File: src/rtl/tse_rx_parser_if.sv
// -----------------------------------------------------------------------------
// tse_rx_parser_if
// Avalon-ST receive bus between the TSE MAC RX FIFO (master) and
// tse_rx_parser (slave).
//
// Signals:
//   SINK_DATA  [31:0] beat data, first byte on [31:24]
//   SINK_VALID        beat valid
//   SINK_SOP          start of packet
//   SINK_EOP          end of packet
//   SINK_EMPTY [1:0]  empty bytes on the EOP beat
//   SINK_ERROR [5:0]  MAC error flags, meaningful on the EOP beat
//   SINK_READY        sink ready (driven by the slave)
// -----------------------------------------------------------------------------
interface tse_rx_parser_if;
  logic [31:0] SINK_DATA;
  logic        SINK_VALID;
  logic        SINK_SOP;
  logic        SINK_EOP;
  logic [1:0]  SINK_EMPTY;
  logic [5:0]  SINK_ERROR;
  logic        SINK_READY;

  modport master (
    output SINK_DATA, SINK_VALID, SINK_SOP, SINK_EOP, SINK_EMPTY, SINK_ERROR,
    input  SINK_READY
  );

  modport slave (
    input  SINK_DATA, SINK_VALID, SINK_SOP, SINK_EOP, SINK_EMPTY, SINK_ERROR,
    output SINK_READY
  );
endinterface

File: src/rtl/tse_rx_parser.sv
// -----------------------------------------------------------------------------
// tse_rx_parser
// Receive-side counterpart of tse_controller. Consumes Ethernet frames from
// the TSE MAC RX Avalon-ST port, accepts only frames with the configured
// EtherType, and publishes the speed, ADC and sequence fields of every good
// frame. Good and dropped frames are counted.
//
// Frame words (index from SOP = 0):
//   w0 dst[47:16]  w1 dst[15:0]|src[47:32]  w2 src[31:0]
//   w3 EtherType[31:16]|speed[15:0]  w4 ADC[31:16]|seq[15:0]  w5.. payload
//
// Ports:
//   CLOCK             sole clock
//   RESET_N           asynchronous active-low reset
//   sink              Avalon-ST sink (tse_rx_parser_if.slave)
//   SPEED_SENSOR_OUT  speed field of the last good frame
//   ADC_OUT           ADC field of the last good frame
//   SEQ_OUT           sequence number of the last good frame
//   FIELDS_VALID      one-cycle strobe when new fields are published
//   RX_GOOD_COUNT     accepted frames (wraps)
//   RX_DROP_COUNT     dropped frames (wraps)
//   SEQ_ERROR         sequence-gap strobe, aligned with FIELDS_VALID
//
// Optional feature: define TSE_RX_SEQ_CHECK_EN to enable sequence-gap
// detection; otherwise SEQ_ERROR is tied low.
// -----------------------------------------------------------------------------
module tse_rx_parser #(
  parameter int          SPEED_SENSOR_WIDTH   = 16,
  parameter int          ADC_WIDTH            = 16,
  parameter int          TSE_RX_ST_DATA_WIDTH = 32,
  parameter logic [15:0] ETHERTYPE            = 16'h88B5,
  parameter int          COUNT_WIDTH          = 16
) (
  input  logic                          CLOCK,
  input  logic                          RESET_N,
  tse_rx_parser_if.slave                sink,
  output logic [SPEED_SENSOR_WIDTH-1:0] SPEED_SENSOR_OUT,
  output logic [ADC_WIDTH-1:0]          ADC_OUT,
  output logic [15:0]                   SEQ_OUT,
  output logic                          FIELDS_VALID,
  output logic [COUNT_WIDTH-1:0]        RX_GOOD_COUNT,
  output logic [COUNT_WIDTH-1:0]        RX_DROP_COUNT,
  output logic                          SEQ_ERROR
);

  typedef enum logic [2:0] {
    S_IDLE,
    S_HDR,
    S_TYPE,
    S_DATA,
    S_DRAIN,
    S_DISCARD
  } state_t;

  state_t state_reg, state_next;

  // Next header word expected while in S_HDR (1 or 2).
  logic [1:0] hdr_idx_reg, hdr_idx_next;

  // Fields are staged here and only become visible when the frame ends cleanly.
  logic [SPEED_SENSOR_WIDTH-1:0] speed_shadow_reg, speed_shadow_next;
  logic [ADC_WIDTH-1:0]          adc_shadow_reg, adc_shadow_next;
  logic [15:0]                   seq_shadow_reg, seq_shadow_next;

  logic                          ready_reg;
  logic [SPEED_SENSOR_WIDTH-1:0] speed_out_reg;
  logic [ADC_WIDTH-1:0]          adc_out_reg;
  logic [15:0]                   seq_out_reg;
  logic                          fields_valid_reg;
  logic [COUNT_WIDTH-1:0]        good_count_reg;
  logic [COUNT_WIDTH-1:0]        drop_count_reg;

  logic       beat;
  logic       err_ok;
  logic       publish;
  // A preempting SOP that is itself a single-beat runt drops two frames at once.
  logic [1:0] drop_inc;

  // Inputs with no bearing on parsing; kept visible so they are not flagged.
  logic unused_bits;
  assign unused_bits = ^{sink.SINK_EMPTY, (TSE_RX_ST_DATA_WIDTH == 32)};

  assign beat   = sink.SINK_VALID & ready_reg;
  assign err_ok = (sink.SINK_ERROR == 6'd0);

  // ---------------------------------------------------------------------------
  // State register
  // ---------------------------------------------------------------------------
  always_ff @(posedge CLOCK or negedge RESET_N) begin
    if (!RESET_N) begin
      state_reg        <= S_IDLE;
      hdr_idx_reg      <= 2'd0;
      speed_shadow_reg <= '0;
      adc_shadow_reg   <= '0;
      seq_shadow_reg   <= '0;
    end else begin
      state_reg        <= state_next;
      hdr_idx_reg      <= hdr_idx_next;
      speed_shadow_reg <= speed_shadow_next;
      adc_shadow_reg   <= adc_shadow_next;
      seq_shadow_reg   <= seq_shadow_next;
    end
  end

  // ---------------------------------------------------------------------------
  // Next-state and frame-outcome decode
  // ---------------------------------------------------------------------------
  always_comb begin
    state_next        = state_reg;
    hdr_idx_next      = hdr_idx_reg;
    speed_shadow_next = speed_shadow_reg;
    adc_shadow_next   = adc_shadow_reg;
    seq_shadow_next   = seq_shadow_reg;
    publish           = 1'b0;
    drop_inc          = 2'd0;

    if (beat) begin
      if (sink.SINK_SOP) begin
        // A new frame always restarts parsing at w0; anything in flight is lost.
        if (state_reg != S_IDLE) begin
          drop_inc = drop_inc + 2'd1;
        end
        if (sink.SINK_EOP) begin
          drop_inc   = drop_inc + 2'd1;
          state_next = S_IDLE;
        end else begin
          state_next   = S_HDR;
          hdr_idx_next = 2'd1;
        end
      end else begin
        case (state_reg)
          S_IDLE: begin
            // Stray mid-frame beats with no SOP seen are ignored.
          end

          S_HDR: begin
            if (sink.SINK_EOP) begin
              drop_inc   = 2'd1;
              state_next = S_IDLE;
            end else if (hdr_idx_reg == 2'd2) begin
              state_next = S_TYPE;
            end else begin
              hdr_idx_next = hdr_idx_reg + 2'd1;
            end
          end

          S_TYPE: begin
            speed_shadow_next = sink.SINK_DATA[SPEED_SENSOR_WIDTH-1:0];
            if (sink.SINK_EOP) begin
              drop_inc   = 2'd1;
              state_next = S_IDLE;
            end else if (sink.SINK_DATA[31:16] != ETHERTYPE) begin
              state_next = S_DISCARD;
            end else begin
              state_next = S_DATA;
            end
          end

          S_DATA: begin
            adc_shadow_next = sink.SINK_DATA[16 +: ADC_WIDTH];
            seq_shadow_next = sink.SINK_DATA[15:0];
            if (sink.SINK_EOP) begin
              // Five-word frame: w4 is also the last beat.
              publish    = err_ok;
              drop_inc   = {1'b0, ~err_ok};
              state_next = S_IDLE;
            end else begin
              state_next = S_DRAIN;
            end
          end

          S_DRAIN: begin
            if (sink.SINK_EOP) begin
              publish    = err_ok;
              drop_inc   = {1'b0, ~err_ok};
              state_next = S_IDLE;
            end
          end

          S_DISCARD: begin
            if (sink.SINK_EOP) begin
              drop_inc   = 2'd1;
              state_next = S_IDLE;
            end
          end

          default: begin
            state_next = S_IDLE;
          end
        endcase
      end
    end
  end

  // ---------------------------------------------------------------------------
  // Published fields and counters
  // ---------------------------------------------------------------------------
  always_ff @(posedge CLOCK or negedge RESET_N) begin
    if (!RESET_N) begin
      ready_reg        <= 1'b0;
      speed_out_reg    <= '0;
      adc_out_reg      <= '0;
      seq_out_reg      <= '0;
      fields_valid_reg <= 1'b0;
      good_count_reg   <= '0;
      drop_count_reg   <= '0;
    end else begin
      ready_reg        <= 1'b1;
      fields_valid_reg <= publish;
      if (publish) begin
        // _next already holds the live w4 data when EOP lands on w4.
        speed_out_reg  <= speed_shadow_reg;
        adc_out_reg    <= adc_shadow_next;
        seq_out_reg    <= seq_shadow_next;
        good_count_reg <= good_count_reg + 1'b1;
      end
      drop_count_reg <= drop_count_reg + COUNT_WIDTH'(drop_inc);
    end
  end

`ifdef TSE_RX_SEQ_CHECK_EN
  // The first good frame after reset only seeds the expected sequence.
  logic        have_prev_reg;
  logic [15:0] prev_seq_reg;
  logic        seq_error_reg;

  always_ff @(posedge CLOCK or negedge RESET_N) begin
    if (!RESET_N) begin
      have_prev_reg <= 1'b0;
      prev_seq_reg  <= 16'd0;
      seq_error_reg <= 1'b0;
    end else begin
      seq_error_reg <= 1'b0;
      if (publish) begin
        have_prev_reg <= 1'b1;
        prev_seq_reg  <= seq_shadow_next;
        seq_error_reg <= have_prev_reg && (seq_shadow_next != prev_seq_reg + 16'd1);
      end
    end
  end

  assign SEQ_ERROR = seq_error_reg;
`else
  assign SEQ_ERROR = 1'b0;
`endif

  assign sink.SINK_READY  = ready_reg;
  assign SPEED_SENSOR_OUT = speed_out_reg;
  assign ADC_OUT          = adc_out_reg;
  assign SEQ_OUT          = seq_out_reg;
  assign FIELDS_VALID     = fields_valid_reg;
  assign RX_GOOD_COUNT    = good_count_reg;
  assign RX_DROP_COUNT    = drop_count_reg;

endmodule
File: src/flat_wrapper.sv
// flat-port wrapper written by rule: the top's interface ports become plain ports
module tse_rx_parser_flat 
#(
  parameter int          SPEED_SENSOR_WIDTH   = 16,
  parameter int          ADC_WIDTH            = 16,
  parameter int          TSE_RX_ST_DATA_WIDTH = 32,
  parameter logic [15:0] ETHERTYPE            = 16'h88B5,
  parameter int          COUNT_WIDTH          = 16
)
  (CLOCK, RESET_N, SPEED_SENSOR_OUT, ADC_OUT, SEQ_OUT, FIELDS_VALID, RX_GOOD_COUNT, RX_DROP_COUNT, SEQ_ERROR, sink_SINK_DATA, sink_SINK_VALID, sink_SINK_SOP, sink_SINK_EOP, sink_SINK_EMPTY, sink_SINK_ERROR, sink_SINK_READY);
  tse_rx_parser_if sink_i ();
  input  logic CLOCK;
  input  logic RESET_N;
  output logic [SPEED_SENSOR_WIDTH-1:0] SPEED_SENSOR_OUT;
  output logic [ADC_WIDTH-1:0] ADC_OUT;
  output logic [15:0] SEQ_OUT;
  output logic FIELDS_VALID;
  output logic [COUNT_WIDTH-1:0] RX_GOOD_COUNT;
  output logic [COUNT_WIDTH-1:0] RX_DROP_COUNT;
  output logic SEQ_ERROR;
  input wire logic [$bits(sink_i.SINK_DATA)-1:0] sink_SINK_DATA;
  input wire logic [$bits(sink_i.SINK_VALID)-1:0] sink_SINK_VALID;
  input wire logic [$bits(sink_i.SINK_SOP)-1:0] sink_SINK_SOP;
  input wire logic [$bits(sink_i.SINK_EOP)-1:0] sink_SINK_EOP;
  input wire logic [$bits(sink_i.SINK_EMPTY)-1:0] sink_SINK_EMPTY;
  input wire logic [$bits(sink_i.SINK_ERROR)-1:0] sink_SINK_ERROR;
  output wire logic [$bits(sink_i.SINK_READY)-1:0] sink_SINK_READY;
  assign sink_i.SINK_DATA = sink_SINK_DATA;
  assign sink_i.SINK_VALID = sink_SINK_VALID;
  assign sink_i.SINK_SOP = sink_SINK_SOP;
  assign sink_i.SINK_EOP = sink_SINK_EOP;
  assign sink_i.SINK_EMPTY = sink_SINK_EMPTY;
  assign sink_i.SINK_ERROR = sink_SINK_ERROR;
  assign sink_SINK_READY = sink_i.SINK_READY;
  tse_rx_parser #(.SPEED_SENSOR_WIDTH(SPEED_SENSOR_WIDTH), .ADC_WIDTH(ADC_WIDTH), .TSE_RX_ST_DATA_WIDTH(TSE_RX_ST_DATA_WIDTH), .ETHERTYPE(ETHERTYPE), .COUNT_WIDTH(COUNT_WIDTH)) u_core (.CLOCK(CLOCK), .RESET_N(RESET_N), .sink(sink_i), .SPEED_SENSOR_OUT(SPEED_SENSOR_OUT), .ADC_OUT(ADC_OUT), .SEQ_OUT(SEQ_OUT), .FIELDS_VALID(FIELDS_VALID), .RX_GOOD_COUNT(RX_GOOD_COUNT), .RX_DROP_COUNT(RX_DROP_COUNT), .SEQ_ERROR(SEQ_ERROR));
endmodule
File: config.mk
export PLATFORM = asap7
export DESIGN_NAME = tse_rx_parser_flat
export DESIGN_NICKNAME = d
export VERILOG_FILES = /design/src/rtl/tse_rx_parser_if.sv /design/src/rtl/tse_rx_parser.sv /design/src/flat_wrapper.sv
export SDC_FILE = /design/constraint.sdc
export NUM_CORES = 1
export LEC_CHECK = 0
export BUFFER_PORTS_ARGS = -buffer_cell BUFx2_ASAP7_75t_R
export CELL_PAD_IN_SITES_DETAIL_PLACEMENT = 0
export CELL_PAD_IN_SITES_GLOBAL_PLACEMENT = 2
export CORE_UTILIZATION = 38
export CORNER = BC
export CTS_CLUSTER_SIZE = 20
export DETAILED_ROUTE_END_ITERATION = 8
export PLACE_DENSITY = 0.88
export SETUP_SLACK_MARGIN = 50.0
export SLEW_MARGIN = 20
export SYNTH_ARGS = -nofsm -noshare
export SYNTH_HDL_FRONTEND = slang
export SYNTH_SLANG_ARGS = --single-unit
File: constraint.sdc
# times in ps, capacitances in fF
create_clock -name CLOCK -period 288 [get_ports CLOCK]
set_input_delay 57.6 -clock CLOCK [delete_from_list [all_inputs] [get_ports CLOCK]]
set_output_delay 57.6 -clock CLOCK [all_outputs]
set_load 2 [all_outputs]
File: asap7_excerpts/config.mk
# Excerpt of asap7/config.mk
# A value set with ?= is a default, which the design's own settings replace.
export DONT_USE_CELLS          = *x1p*_ASAP7* *xp*_ASAP7*
export DONT_USE_CELLS          += SDF* ICG*
export MIN_ROUTING_LAYER       ?= M2
export MIN_CLK_ROUTING_LAYER   ?= M4
export MAX_ROUTING_LAYER       ?= M7
File: asap7_excerpts/tech.lef
# Excerpt of asap7/lef/asap7_tech_1x_201209.lef
LAYER M1
  TYPE ROUTING ;
  DIRECTION VERTICAL ;
  PITCH 0.036 ;
  WIDTH 0.018 ;
END M1
LAYER M2
  TYPE ROUTING ;
  DIRECTION HORIZONTAL ;
  WIDTH 0.018 ;
  PITCH 0.045 0.036 ;
END M2
LAYER M3
  TYPE ROUTING ;
  DIRECTION VERTICAL ;
  PITCH 0.036 ;
  WIDTH 0.018 ;
END M3
LAYER M4
  TYPE ROUTING ;
  DIRECTION HORIZONTAL ;
  PITCH 0.048 ;
  WIDTH 0.024 ;
END M4
LAYER M5
  TYPE ROUTING ;
  DIRECTION VERTICAL ;
  PITCH 0.048 ;
  WIDTH 0.024 ;
END M5
LAYER M6
  TYPE ROUTING ;
  DIRECTION HORIZONTAL ;
  PITCH 0.064 ;
  WIDTH 0.032 ;
END M6
LAYER M7
  TYPE ROUTING ;
  DIRECTION VERTICAL ;
  PITCH 0.064 ;
  WIDTH 0.032 ;
  TYPE ROUTING ;
  DIRECTION VERTICAL ;
END M7
# Excerpt of asap7/lef/asap7sc7p5t_28_R_1x_220121a.lef
SITE asap7sc7p5t
  CLASS CORE ;
  SIZE 0.054 BY 0.270 ;
END asap7sc7p5t
File: asap7_excerpts/setRC.tcl
# Excerpt of asap7/setRC.tcl
# kohm/um and fF/um, for estimates until the routed wires are extracted.
set_layer_rc -layer M2 -resistance 4.62311E-02 -capacitance 1.84542E-01
set_layer_rc -layer M3 -resistance 3.63251E-02 -capacitance 1.53955E-01
set_layer_rc -layer M4 -resistance 2.03083E-02 -capacitance 1.89434E-01
set_layer_rc -layer M5 -resistance 1.93005E-02 -capacitance 1.71593E-01
set_layer_rc -layer M6 -resistance 1.18619E-02 -capacitance 1.76146E-01
set_layer_rc -layer M7 -resistance 1.25311E-02 -capacitance 1.47030E-01
set_wire_rc -signal -resistance 3.23151E-02 -capacitance 1.73323E-01
set_wire_rc -clock -resistance 5.13971E-02 -capacitance 1.44549E-01
File: asap7_excerpts/cells.lib
/* Excerpt of the cell library that the flow read, with its values unchanged. It holds, for a
   selection of cell families, the type with the most total area after synthesis of the first run.
   It also covers part of the worst setup path after layout of the first run. Some of that path's
   arcs have their delay table, with only the index points near the path's slews and loads. All
   files have the units and conditions of the first. Other cells, attributes and tables are omitted.
   */
/* asap7/lib/NLDM/asap7sc7p5t_AO_RVT_FF_nldm_211120.lib.gz */
library (asap7sc7p5t_AO_RVT_FF_nldm_211120) {
  delay_model : table_lookup;
  capacitive_load_unit (1,ff);
  leakage_power_unit : "1pW";
  time_unit : "1ps";
  voltage_unit : "1V";
  nom_temperature : 0;
  nom_voltage : 0.77;
  operating_conditions (PVT_0P77V_0C) {
    process : 1;
    temperature : 0;
    voltage : 0.77;
  }
  cell (AO21x1_ASAP7_75t_R) {
    area : 0.08748;
    leakage_power () {
      value : 82.0151;
    }
    pin (Y) {
      direction : output;
      function : "(A1 * A2) + (B)";
      max_capacitance : 46.08;
    }
    pin (A1) {
      direction : input;
      capacitance : 0.620008;
    }
    pin (A2) {
      direction : input;
      capacitance : 0.634173;
    }
    pin (B) {
      direction : input;
      capacitance : 0.634463;
    }
  }
}
/* asap7/lib/NLDM/asap7sc7p5t_INVBUF_RVT_FF_nldm_220122.lib.gz */
library (asap7sc7p5t_INVBUF_RVT_FF_nldm_211120) {
  cell (INVx1_ASAP7_75t_R) {
    area : 0.04374;
    leakage_power () {
      value : 32.6162;
    }
    pin (Y) {
      direction : output;
      function : "!A";
      max_capacitance : 46.08;
    }
    pin (A) {
      direction : input;
      capacitance : 0.683716;
    }
  }
}
/* asap7/lib/NLDM/asap7sc7p5t_OA_RVT_FF_nldm_211120.lib.gz */
library (asap7sc7p5t_OA_RVT_FF_nldm_211120) {
  cell (OA21x2_ASAP7_75t_R) {
    area : 0.10206;
    leakage_power () {
      value : 118.393;
    }
    pin (Y) {
      direction : output;
      function : "(A1 * B) + (A2 * B)";
      max_capacitance : 92.16;
    }
    pin (A1) {
      direction : input;
      capacitance : 0.618357;
    }
    pin (A2) {
      direction : input;
      capacitance : 0.64849;
    }
    pin (B) {
      direction : input;
      capacitance : 0.636321;
    }
  }
}
/* asap7/lib/NLDM/asap7sc7p5t_SIMPLE_RVT_FF_nldm_211120.lib.gz */
library (asap7sc7p5t_SIMPLE_RVT_FF_nldm_250407) {
  lu_table_template (delay_template_7x7) {
    variable_1 : input_net_transition;
    variable_2 : total_output_net_capacitance;
  }
  cell (NAND2x1_ASAP7_75t_R) {
    area : 0.08748;
    cell_leakage_power : 73.0228;
    leakage_power () {
      value : 73.0228;
    }
    pin (Y) {
      direction : output;
      function : "(!A) + (!B)";
      max_capacitance : 46.08;
    }
    pin (A) {
      direction : input;
      capacitance : 1.07898;
    }
    pin (B) {
      direction : input;
      capacitance : 1.08055;
    }
  }
  cell (OR3x1_ASAP7_75t_R) {
    area : 0.08748;
    pin (Y) {
      direction : output;
      function : "(A) + (B) + (C)";
      max_capacitance : 46.08;
      timing () {
        related_pin : "A";
        timing_sense : positive_unate;
        timing_type : combinational;
        cell_fall (delay_template_7x7) {
          index_1 ("10, 20, 40");
          index_2 ("1.44, 2.88");
          values ( \
            "21.7854, 26.045", \
            "24.6317, 28.8915", \
            "29.1725, 33.542" \
          );
        }
      }
      timing () {
        related_pin : "B";
        timing_sense : positive_unate;
        timing_type : combinational;
        cell_fall (delay_template_7x7) {
          index_1 ("5, 10, 20, 40");
          index_2 ("1.44, 2.88, 5.76");
          values ( \
            "21.7814, 26.0397, 33.4254", \
            "22.8326, 27.0857, 34.4821", \
            "25.0305, 29.2927, 36.6892", \
            "28.6273, 33.0291, 40.5594" \
          );
        }
      }
    }
    pin (A) {
      direction : input;
      capacitance : 0.653695;
    }
    pin (B) {
      direction : input;
      capacitance : 0.613187;
    }
    pin (C) {
      direction : input;
      capacitance : 0.646268;
    }
  }
  cell (OR5x1_ASAP7_75t_R) {
    area : 0.11664;
    pin (Y) {
      direction : output;
      function : "(A) + (B) + (C) + (D) + (E)";
      max_capacitance : 46.08;
      timing () {
        related_pin : "C";
        timing_sense : positive_unate;
        timing_type : combinational;
        cell_fall (delay_template_7x7) {
          index_1 ("10, 20, 40, 80");
          index_2 ("1.44, 2.88");
          values ( \
            "33.8577, 39.0094", \
            "35.6496, 40.7989", \
            "38.9704, 44.1566", \
            "43.9765, 49.3429" \
          );
        }
      }
      timing () {
        related_pin : "D";
        timing_sense : positive_unate;
        timing_type : combinational;
        cell_fall (delay_template_7x7) {
          index_1 ("5, 10, 20, 40");
          index_2 ("2.88, 5.76, 11.52");
          values ( \
            "39.3472, 47.8413, 62.5728", \
            "40.2692, 48.7728, 63.4906", \
            "41.9195, 50.4247, 65.15", \
            "44.7668, 53.2798, 68.0244" \
          );
        }
      }
    }
    pin (A) {
      direction : input;
      capacitance : 0.56734;
    }
    pin (B) {
      direction : input;
      capacitance : 0.522478;
    }
    pin (C) {
      direction : input;
      capacitance : 0.520474;
    }
    pin (D) {
      direction : input;
      capacitance : 0.52088;
    }
    pin (E) {
      direction : input;
      capacitance : 0.561649;
    }
  }
  cell (XNOR2x1_ASAP7_75t_R) {
    area : 0.17496;
    pin (Y) {
      direction : output;
      function : "(A * B) + (!A * !B)";
      max_capacitance : 46.08;
      timing () {
        related_pin : "B";
        timing_sense : non_unate;
        timing_type : combinational;
        cell_rise (delay_template_7x7) {
          index_1 ("10, 20, 40");
          index_2 ("0.72, 1.44, 2.88");
          values ( \
            "8.69749, 10.626, 14.3929", \
            "10.4827, 12.7339, 16.782", \
            "13.1471, 15.8437, 20.5617" \
          );
        }
      }
    }
    pin (A) {
      direction : input;
      capacitance : 1.68122;
    }
    pin (B) {
      direction : input;
      capacitance : 1.69924;
    }
  }
}
/* asap7/lib/NLDM/asap7sc7p5t_SEQ_RVT_FF_nldm_220123.lib */
library (asap7sc7p5t_SEQ_RVT_FF_nldm_220123) {
  lu_table_template (delay_template_7x7) {
    variable_1 : input_net_transition;
    variable_2 : total_output_net_capacitance;
  }
  cell (DFFASRHQNx1_ASAP7_75t_R) {
    area : 0.37908;
    leakage_power () {
      value : 190.671;
    }
    pin (QN) {
      direction : output;
      function : "IQN";
      max_capacitance : 46.08;
      timing () {
        related_pin : "CLK";
        timing_sense : non_unate;
        timing_type : rising_edge;
        cell_fall (delay_template_7x7) {
          index_1 ("10, 20");
          index_2 ("0.72, 1.44, 2.88");
          values ( \
            "38.0546, 41.9779, 48.2945", \
            "40.8568, 44.7739, 51.0991" \
          );
        }
      }
    }
    pin (CLK) {
      direction : input;
      capacitance : 0.503152;
    }
    pin (D) {
      direction : input;
      capacitance : 0.623429;
    }
    pin (RESETN) {
      direction : input;
      capacitance : 0.802909;
    }
    pin (SETN) {
      direction : input;
      capacitance : 1.16446;
    }
    ff (IQN,IQNN) {
      clear : "!SETN";
      clocked_on : "CLK";
      next_state : "!D";
      preset : "!RESETN";
    }
  }
}
### Cells and area after synthesis of the first run, for the excerpt's cell types

Instances and area:

| library cell | number | area (um^2) |
|---|---|---|
| DFFASRHQNx1 | 135 | 51.176 |
| OA21x2 | 56 | 5.715 |
| NAND2x1 | 54 | 4.724 |
| INVx1 | 99 | 4.330 |
| AO21x1 | 49 | 4.287 |
| OR3x1 | 25 | 2.187 |
| OR5x1 | 7 | 0.816 |
| XNOR2x1 | 1 | 0.175 |
| other types (20) | 161 | 16.723 |
| total | 587 | 90.134 |

### Worst setup path after layout of the first run, arc by arc

Extracted parasitics: loads include the wires, and delays are computed at the effective capacitance, not at the whole load.

| launch | value |
|---|---|
| kind | register -> register |
| launch clock arrival | 61.5 ps |

Arc by arc:

| library cell | timing arc | edges | wire delay to the input (ps) | input slew (ps) | output load (fF) | arc delay (ps) | arrival at the output (ps) |
|---|---|---|---|---|---|---|---|
| DFFASRHQNx1 | CLK->QN | rise->fall | 0.0 | 11.8 | 2.42 | 46.6 | 108.1 |
| OR3x1 | A->Y | fall->fall | 0.3 | 25.0 | 2.42 | 28.5 | 137.0 |
| OR3x1 | B->Y | fall->fall | 0.3 | 17.6 | 3.29 | 29.5 | 166.8 |
| OR5x1 | C->Y | fall->fall | 0.7 | 22.4 | 1.51 | 36.2 | 203.7 |
| OR5x1 | D->Y | fall->fall | 0.2 | 16.0 | 3.45 | 42.7 | 246.6 |
| OR3x1 | B->Y | fall->fall | 0.5 | 26.6 | 1.72 | 27.0 | 274.2 |
| XNOR2x1 | B->Y | fall->rise | 0.1 | 13.9 | 0.72 | 9.4 | 283.6 |

| at the end point | value |
|---|---|
| arrival | 283.7 ps |
| required time | 335.2 ps |
| slack | 51.5 ps |

==> impl_metrics.ini, run 1 <==
[floorplan]
row_count = 56
die_area_um2 = 302.8
start_util_pct = 38.87
coreArea_um2 = 231.9
die_h_um = 17.40
pin_count = 128
fp.dieW_um = 17.40

[synth]
synth_area_um2 = 90.13
synth_compound_area_share_pct = 13.49
synth_top_cell_area_share_pct = 56.78
synth-seq-cells = 135
synth_top_cell_by_area = DFFASRHQNx1
synth_comb_area_leader = simple AND/OR/NAND/NOR gates
synthAdderAreaFrac_pct = 0.2265
avgSynthCellArea_um2 = 0.1536
synth_simple_gate_area_share_pct = 17.62
async_flop_share_pct = 100.0
synth-main-ff-cell = DFFASRHQNx1
ys_types = 28
synth.area.top_cells = DFFASRHQNx1, OA21x2, NAND2x1
synth_xor_area_share_pct = 4.465
synthCells = 587
yosysWarnings = 1
yosysSeqAreaShare_pct = 56.78

[timing]
finalMaxSlewViolations = 0
period_needed_ps = 236.5
worst_slew_pin_slew_ps = 130.2
tns_ps = 0
rsz0062_at_grt = yes
hold_viol_final = 0
slew_headroom_pct = 59.30
setup_slack_ps = 51.46
setup_viol_count_final = 0
clock_skew_ps = 4.199
fin_hold_ws_ps = 1.998
period_share_pct = 82.13
fmax_mhz = 4228

[cts]
cts_made_buffers = 17
insertion_delay_ps = 62
clkTransAtPathRegs_ps = 13
clockBufferDepth = 2
cts_tree = done
cts-root-buf = BUFx4
htreeDepth = 4
cts_sinks = 135
postCtsHoldBufs = 0

[power_and_ir_drop]
leakage_nw = 64.18
powerDensity_nw_per_um2 = 15500
ir_drop_v = 0.004619

[detailed_routing]
wirelength_mm = 1.742
wl_per_cell_um = 1.745
vias = 5997
vias_per_cell = 6.009
route.detailed.drc = 0
m3_length_um = 812
m2Wirelength_um = 714
drtAntennaViolNets = 0
drt_iter0_drc = 112
m4_length_um = 139
drtPass1Iterations = 3

[global_routing]
grt_usage_pct = 7.153
gr-total-overflow = 0
grt_max_degree = 45
first_global_vias = 5530
grt_pass1_wl_mm = 2.782

[critical_path]
setup.worst_path.class = reg2reg
start_kind = register
cp-end-kind = register
cp.arrival_ps = 284
path_max_fanout = 4
cp.required_ps = 335

[cells_and_area]
drive_gt1_share_pct = 36.79
area_growth_pct = 28.29
diodes = 0
post-route-util_pct = 49.87
nNetsFinal = 919

[run_status]
outcome = finished clean

[place]
dpl.hpwl_mm = 1.234
io_buffer_count = 124
dp_slack_ps = 14.17
gp_congestion = 0.5390

[worst_hold_path]
min_path_type = in2async

[run]
drv_cap = 0
-- synth_stat cells, types with 2 or more instances --
cell         count
DFFASRHQNx1    135
AO211x2          2
OR2x2            7
AOI21x1          2
OAI21x1          9
BUFx3            2
OR5x1            7
AND2x2          39
OR3x1           25
BUFx2           26
OR4x1           21
AO21x1          49
INVx1           99
XNOR2x2         24
NOR3x1           2
OA21x2          56
NOR2x1          18
NAND2x1         54
-- cells in the final DEF, fill, tap and decap left out, types with 16 or more instances in the layout --
master	n
TIEHIx1	136
XNOR2x2	24
AO21x1	49
DFFASRHQNx1	135
BUFx3	29
NOR2x1	18
AND2x2	38
BUFx2	123
BUFx10	16
OR4x1	21
OA21x2	56
OR3x1	24
NAND2x1	54
INVx1	98
-- layout make-up --
type	instances	area (um^2)
Fill cell	1322	116.2
Timing Repair Buffer	160	12.61
Tie cell	137	5.992
Inverter	100	4.447
Sequential cell	135	51.18
Clock inverter	11	1.443
Tap cell	112	3.266
Clock buffer	21	4.126
Multi-Input combinational cell	322	32.57
-- final timing paths --
kind	startpoint	cells past startpoint	endpoint	slack, ps
worst max-delay path	u_core.RX_GOOD_COUNT[1]	6	u_core.RX_GOOD_COUNT[15]	51
worst min-delay path	RESET_N	1	u_core.RX_GOOD_COUNT[13]	2
worst max register to register	u_core.RX_GOOD_COUNT[1]	6	u_core.RX_GOOD_COUNT[15]	51
worst min register to register	u_core.hdr_idx_reg[1]	1	u_core.hdr_idx_reg[1]	39
max in group asynchronous	RESET_N	2	u_core.speed_shadow_reg[9]	205
min in group CLOCK	sink_SINK_DATA[19]	2	u_core.adc_shadow_reg[3]	9
-- where the power goes --
group          total, mW  switching, mW  internal [mW]
clock              0.736          0.314          0.422
combinational      0.323          0.153          0.169
sequential         0.733         0.0784          0.655
total               1.79          0.546           1.25
-- cell families (layout without fill, tap and decap cells) --
family	after synthesis	count (layout)
AND/OR/NAND/NOR	174	174
flip-flops	135	135
buffers and inverters	129	292
AO/OA/AOI/OAI	121	122
XOR/XNOR	25	25
other	2	137
adder cells (fa/ha/maj)	1	1
-- per-layer routing --
| layer | track usage [%] | part of all wire, % |
|---|---|---|
| M6 | 0 | 0 |
| M7 | 0 | 0 |
| M5 | 2.420 | 4.3 |
| M3 | 12.92 | 47 |
| M2 | 17.18 | 41 |
| M4 | 2.999 | 8.0 |
-- what timing repair did --
item,in CTS,in global routing
endpoints found under the hold margin,0,0
pin swaps,4,16
gates resized for setup,2,5
gates cloned,1,0
endpoints found under the setup margin,40,43
setup buffers,6,12
-- stage by stage --
stage	instances	power, mW	cell area, um^2
after floorplan	722	0.9749	96.32
after global placement	947	1.047	108.1
after detailed placement	947	1.048	108.1
after CTS	986	1.790	114.5
after global routing	998	1.849	115.6
final	998	1.792	115.6
-- worst max-delay path, stage by stage, from the launching register on --
cell and delay (ps):
DFFASRHQNx1 47, OR3x1 29, OR3x1 30, OR5x1 36, OR5x1 43, OR3x1 27, XNOR2x1 9
No activity file was read; power rests on OpenSTA's default activity.
==> run 2: changes to the inputs <==
Clock period 288 ps to 240 ps, I/O delays scaled along.
==> run 2 against run 1 <==
  * Cell count is 10% higher
  * Worst hold slack better by 0.62 ps
  * Clock skew fell by 0.29 ps
==> impl_metrics.ini, run 2 (synthesis results as in run 1) <==
[place]
dpl.hpwl_mm = 1.313
postPlaceCellArea_um2 = 112.3
gp_congestion = 0.5349
io_buffer_count = 124
dp_slack_ps = -29.63
dp_cells = 969

[cts]
cts_sinks = 135
cts-root-buf = BUFx4
cts_made_buffers = 17
insertion_delay_ps = 61
clockBufferDepth = 2
clkTransAtPathRegs_ps = 12
htreeDepth = 4
cts_tree = done

[floorplan]
coreArea_um2 = 231.9
fp.dieW_um = 17.40
row_count = 56
pin_count = 128
die_h_um = 17.40
die_area_um2 = 302.8
start_util_pct = 38.87

[cells_and_area]
multiInputGateArea_um2 = 36.22
finalNonFillerCells = 1102
area_growth_pct = 46.46
nNetsFinal = 1023
layout_commonest_cell = TIEHIx1
drive_gt1_share_pct = 50.20
regArea_um2 = 51.18
diodes = 0
final_cell_mix = TIEHIx1, DFFASRHQNx1, BUFx2
final_area_um2 = 132.0
fillCellCount = 1201

[timing]
worst_slew_pin_slew_ps = 104.6
clock_skew_ps = 3.910
fmax_mhz = 4319
period_needed_ps = 231.5
period_share_pct = 96.46
setup_viol_count_final = 0
finalMaxSlewViolations = 0
setup_slack_ps = 8.487
hold_viol_final = 0
rsz0062_at_grt = yes
slew_headroom_pct = 67.32

[power_and_ir_drop]
pwr-share-clk_pct = 38.2
seqPwrFrac_pct = 39.2
internal_power_mw = 1.564
ir_drop_v = 0.005267
powerDensity_nw_per_um2 = 17300
leakage_nw = 90.57
p_sw_share_pct = 31.52
p_sw_uw = 719.9
comb_power_share_pct = 22.6

[worst_hold_path]
min_path_type = in2reg
hold_path_depth = 2

[run_status]
outcome = finished clean

[detailed_routing]
vias_per_cell = 6.083
wirelength_mm = 2.041
vias = 6704
drtPass1Iterations = 3
drtAntennaViolNets = 0
drt_iter0_drc = 87
route.detailed.drc = 0
wl_per_cell_um = 1.852

[critical_path]
cp_num_cells = 8
max_stage_delay_ps = 45
path_max_fanout = 6
cp_num_buf_inv = 2
worst_path_dominant_cell_family = compound AO/OA/AOI/OAI gates
cp.arrival_ps = 277
cp-end-kind = register
setup.worst_path.class = reg2reg
r2r_cells = 8
path_cells = INVx2 > BUFx6f > OAI21x1 > OR3x1 > OA211x2 > AO211x2 > OR5x1 > XNOR2x2
critPathSlowestCell = DFFASRHQNx1
start_kind = register
cp.required_ps = 286

[global_routing]
grt_pass1_wl_mm = 3.146
gr-total-overflow = 0
grt_usage_pct = 8.136
grt_max_degree = 40
first_global_vias = 6188

[run]
drv_cap = 0
-- run 2: changes by cell type in the layout (fill, tap and decap cells not counted), sizes merged --
cell	change
BUF	+104
INV	+2
CKINVDC	-2
-- run 2: final cells by class --
cell class / instances / area share [%]
Multi-Input combinational cell: 322 / 27.44
Tie cell: 137 / 4.539
Timing Repair Buffer: 264 / 19.51
Tap cell: 112 / 2.474
Clock buffer: 21 / 3.015
Inverter: 100 / 3.468
Clock inverter: 11 / 0.7952
Sequential cell: 135 / 38.77
-- run 2: what timing repair did --
item | 4_1_cts | 5_1_grt
endpoints found under the setup margin | 146 | 150
gates cloned | 12 | 3
setup buffers | 41 | 28
hold buffers | 9 | 8
hold endpoints to repair | 12 | 8
resized for setup | 63 | 48
pin swaps | 28 | 33
-- run 2: stage by stage --
stage / total power [mW] / hold slack, ps / TNS, ps / util, %
floorplan: 1.192 / 31.10 / -70.19 / -
global placement: 1.289 / 37.62 / -418.5 / 48.41
detailed placement: 1.292 / 38.30 / -475.5 / 48.41
CTS: 2.232 / 0.05920 / 0 / 54.36
global route: 2.348 / -0.1537 / 0 / 56.93
finish: 2.284 / 2.620 / 0 / 56.93
-- run 2: layer usage --
metal | up-vias | track usage (%) | wire length (um)
M1 | 2501 | - | -
M2 | 3804 | 18.87 | 802
M3 | 322 | 15.76 | 991
M4 | 77 | 2.727 | 167
M5 | 0 | 2.741 | 79
M6 | 0 | 0 | 0
M7 | - | 0 | 0
-- run 2: final timing paths --
kind	start	endpoint	slack [ps]
hold / removal	sink_SINK_DATA[3]	u_core.speed_shadow_reg[3]	3
setup reg to reg	u_core.state_reg[2]	u_core.RX_DROP_COUNT[14]	8
setup / recovery	u_core.state_reg[2]	u_core.RX_DROP_COUNT[14]	8
max in group asynchronous	RESET_N	u_core.adc_shadow_reg[11]	159
hold reg to reg	u_core.hdr_idx_reg[1]	u_core.hdr_idx_reg[1]	38
min in group asynchronous	RESET_N	u_core.RX_DROP_COUNT[11]	5
-- run 2: power groups by stage --
| stage | clock, mW | combinational [mW] | sequential, mW |
|---|---|---|---|
| 2_1_floorplan | 0 | 0.311 | 0.881 |
| 3_3_place_gp | 0 | 0.378 | 0.910 |
| 3_5_place_dp | 0 | 0.382 | 0.910 |
| 4_1_cts | 0.879 | 0.479 | 0.874 |
| 5_1_grt | 0.907 | 0.540 | 0.900 |
| 6_report | 0.873 | 0.517 | 0.894 |
-- run 2: worst reg2reg max path, stage delays in order, from the launching register on --
cell and delay (ps):
DFFASRHQNx1 45, INVx2 10, BUFx6f 13, OAI21x1 9, OR3x1 23, OA211x2 34
AO211x2 25, OR5x1 36, XNOR2x2 21
==> run 3: changes to the inputs <==
Settings changed: CORE_UTILIZATION 38 to 41, GPL_TIMING_DRIVEN set to 1, PLACE_DENSITY 0.88 to 0.94.
Clock period 240 ps to 270 ps, I/O delays scaled along.
==> run 3 against run 2 <==
  * Clock-buffer cell count decreased by 2
  * Combinational power decreased by 28%
  * Clock skew about the same
  * Critical path depth decreased by 1
  * Utilization decreased by 1.6 points
  * Cell count decreased by 8.4%
  * Die area decreased by 6.5%
  * Sequential power decreased by 13%
  * Critical path type unchanged
  * Largest cell class unchanged
  * Largest power group unchanged
==> impl_metrics.ini, run 3 (synthesis results as in run 1) <==
[run_status]
outcome = finished clean

[critical_path]
path_max_fanout = 6
cp.required_ps = 316
cp.arrival_ps = 286
cp-end-kind = register
max_stage_delay_ps = 54
cp_num_buf_inv = 0
path_cells = NAND2x1 > OAI21x1 > OR3x1 > OA211x2 > AO211x2 > OR5x1 > XNOR2x2
worst_path_dominant_cell_family = simple AND/OR/NAND/NOR gates
start_kind = register
critPathSlowestCell = DFFASRHQNx1
setup.worst_path.class = reg2reg

[cells_and_area]
area_growth_pct = 32.50
drive_gt1_share_pct = 41.73
final_cell_mix = TIEHIx1, DFFASRHQNx1, BUFx2
finalNonFillerCells = 1009
layout_commonest_cell = TIEHIx1
regArea_um2 = 51.18
nNetsFinal = 934
diodes = 0
multiInputGateArea_um2 = 34.45
fillCellCount = 1194

[global_routing]
first_global_vias = 5812
grt_max_degree = 40
gr-total-overflow = 0
grt_pass1_wl_mm = 2.887
grt_usage_pct = 8.023

[timing]
worst_slew_pin_slew_ps = 94.84
fmax_mhz = 4177
setup_viol_count_final = 0
hold_viol_final = 0
period_needed_ps = 239.4
rsz0062_at_grt = yes
clock_skew_ps = 3.881
finalMaxSlewViolations = 0
period_share_pct = 88.67
tns_ps = 0
slew_headroom_pct = 70.36

[detailed_routing]
wl_per_cell_um = 1.783
vias = 6121
drt_iter0_drc = 156
wirelength_mm = 1.799
drtPass1Iterations = 3
drtAntennaViolNets = 0
vias_per_cell = 6.066
route.detailed.drc = 0

[cts]
cts-root-buf = BUFx4
clockBufferDepth = 2
clkTransAtPathRegs_ps = 13
cts_sinks = 135
insertion_delay_ps = 62
cts_tree = done
htreeDepth = 4
cts_made_buffers = 17

[run]
drv_cap = 0

[floorplan]
pin_count = 128
start_util_pct = 41.78
row_count = 54
die_h_um = 16.83
die_area_um2 = 283.1
fp.dieW_um = 16.83
coreArea_um2 = 215.7

[power_and_ir_drop]
leakage_nw = 71.84
ir_drop_v = 0.004438
powerDensity_nw_per_um2 = 15890
power.total_mw = 1.897

[place]
io_buffer_count = 124
dp_cells = 948
dpl.hpwl_mm = 1.239
gp_congestion = 0.5515

[worst_hold_path]
min_path_type = in2reg
[run 3: timing repair]
item                                   in CTS  in global routing
endpoints found under the hold margin       4                  0
pin swaps                                  14                 10
hold buffers                                1                  0
setup buffers                               8                 13
gates resized for setup                    53                 14
gates cloned                                7                  0
setup endpoints to repair                  52                 77
[run 3: final timing paths]
kind | from | endpoint | slack, ps | cells past startpoint
min in group asynchronous | RESET_N | u_core.adc_shadow_reg[6] | 6 | 2
hold / removal | sink_SINK_DATA[9] | u_core.speed_shadow_reg[9] | 5 | 2
hold reg to reg | u_core.hdr_idx_reg[1] | u_core.hdr_idx_reg[1] | 39 | 1
setup reg to reg | u_core.state_reg[0] | u_core.RX_DROP_COUNT[14] | 31 | 7
max in group asynchronous | RESET_N | u_core.SEQ_OUT[4] | 180 | 3
setup / recovery | u_core.state_reg[0] | u_core.RX_DROP_COUNT[14] | 31 | 7
[run 3: where the power goes]
part	total, mW	switching (mW)	internal (mW)
clock network	0.742	0.334	0.408
logic	0.374	0.176	0.198
registers	0.782	0.0835	0.699
total	1.90	0.593	1.30
[run 3: area by class of cell]
class | count | area share (%)
flip-flops and latches | 135 | 42.85
clock inverters | 13 | 1.123
multi-input cells | 322 | 28.85
well taps | 108 | 2.637
tie cells | 137 | 5.018
clock buffers | 19 | 3.077
inverters | 100 | 3.748
repair buffers | 175 | 12.70
[run 3: worst register-to-register path, stage by stage, from the launching register on]
cell	delay, ps
DFFASRHQNx1	54
NAND2x1	20
OAI21x1	13
OR3x1	24
OA211x2	31
AO211x2	25
OR5x1	35
XNOR2x2	21
[run 3: layer usage]
metal	vias up	GRT usage (%)	wire length, um
M7	-	0	0
M6	0	0	0
M5	0	2.740	71
M4	89	2.674	136
M3	293	15.67	869
M2	3416	18.44	723
M1	2323	-	-
[run 3: through the flow]
| stage | util [%] | setup slack [ps] | hold WS, ps | cell area (um^2) |
|---|---|---|---|---|
| after floorplan | - | 3.758 | 36.89 | 96.37 |
| after global placement | 50.23 | 8.378 | 38.19 | 108.4 |
| after detailed placement | 50.23 | 7.664 | 38.01 | 108.4 |
| after CTS | 54.50 | 27.63 | 4.221 | 117.6 |
| after global routing | 55.36 | 24.42 | 2.684 | 119.4 |
| final | 55.36 | 30.59 | 5.288 | 119.4 |
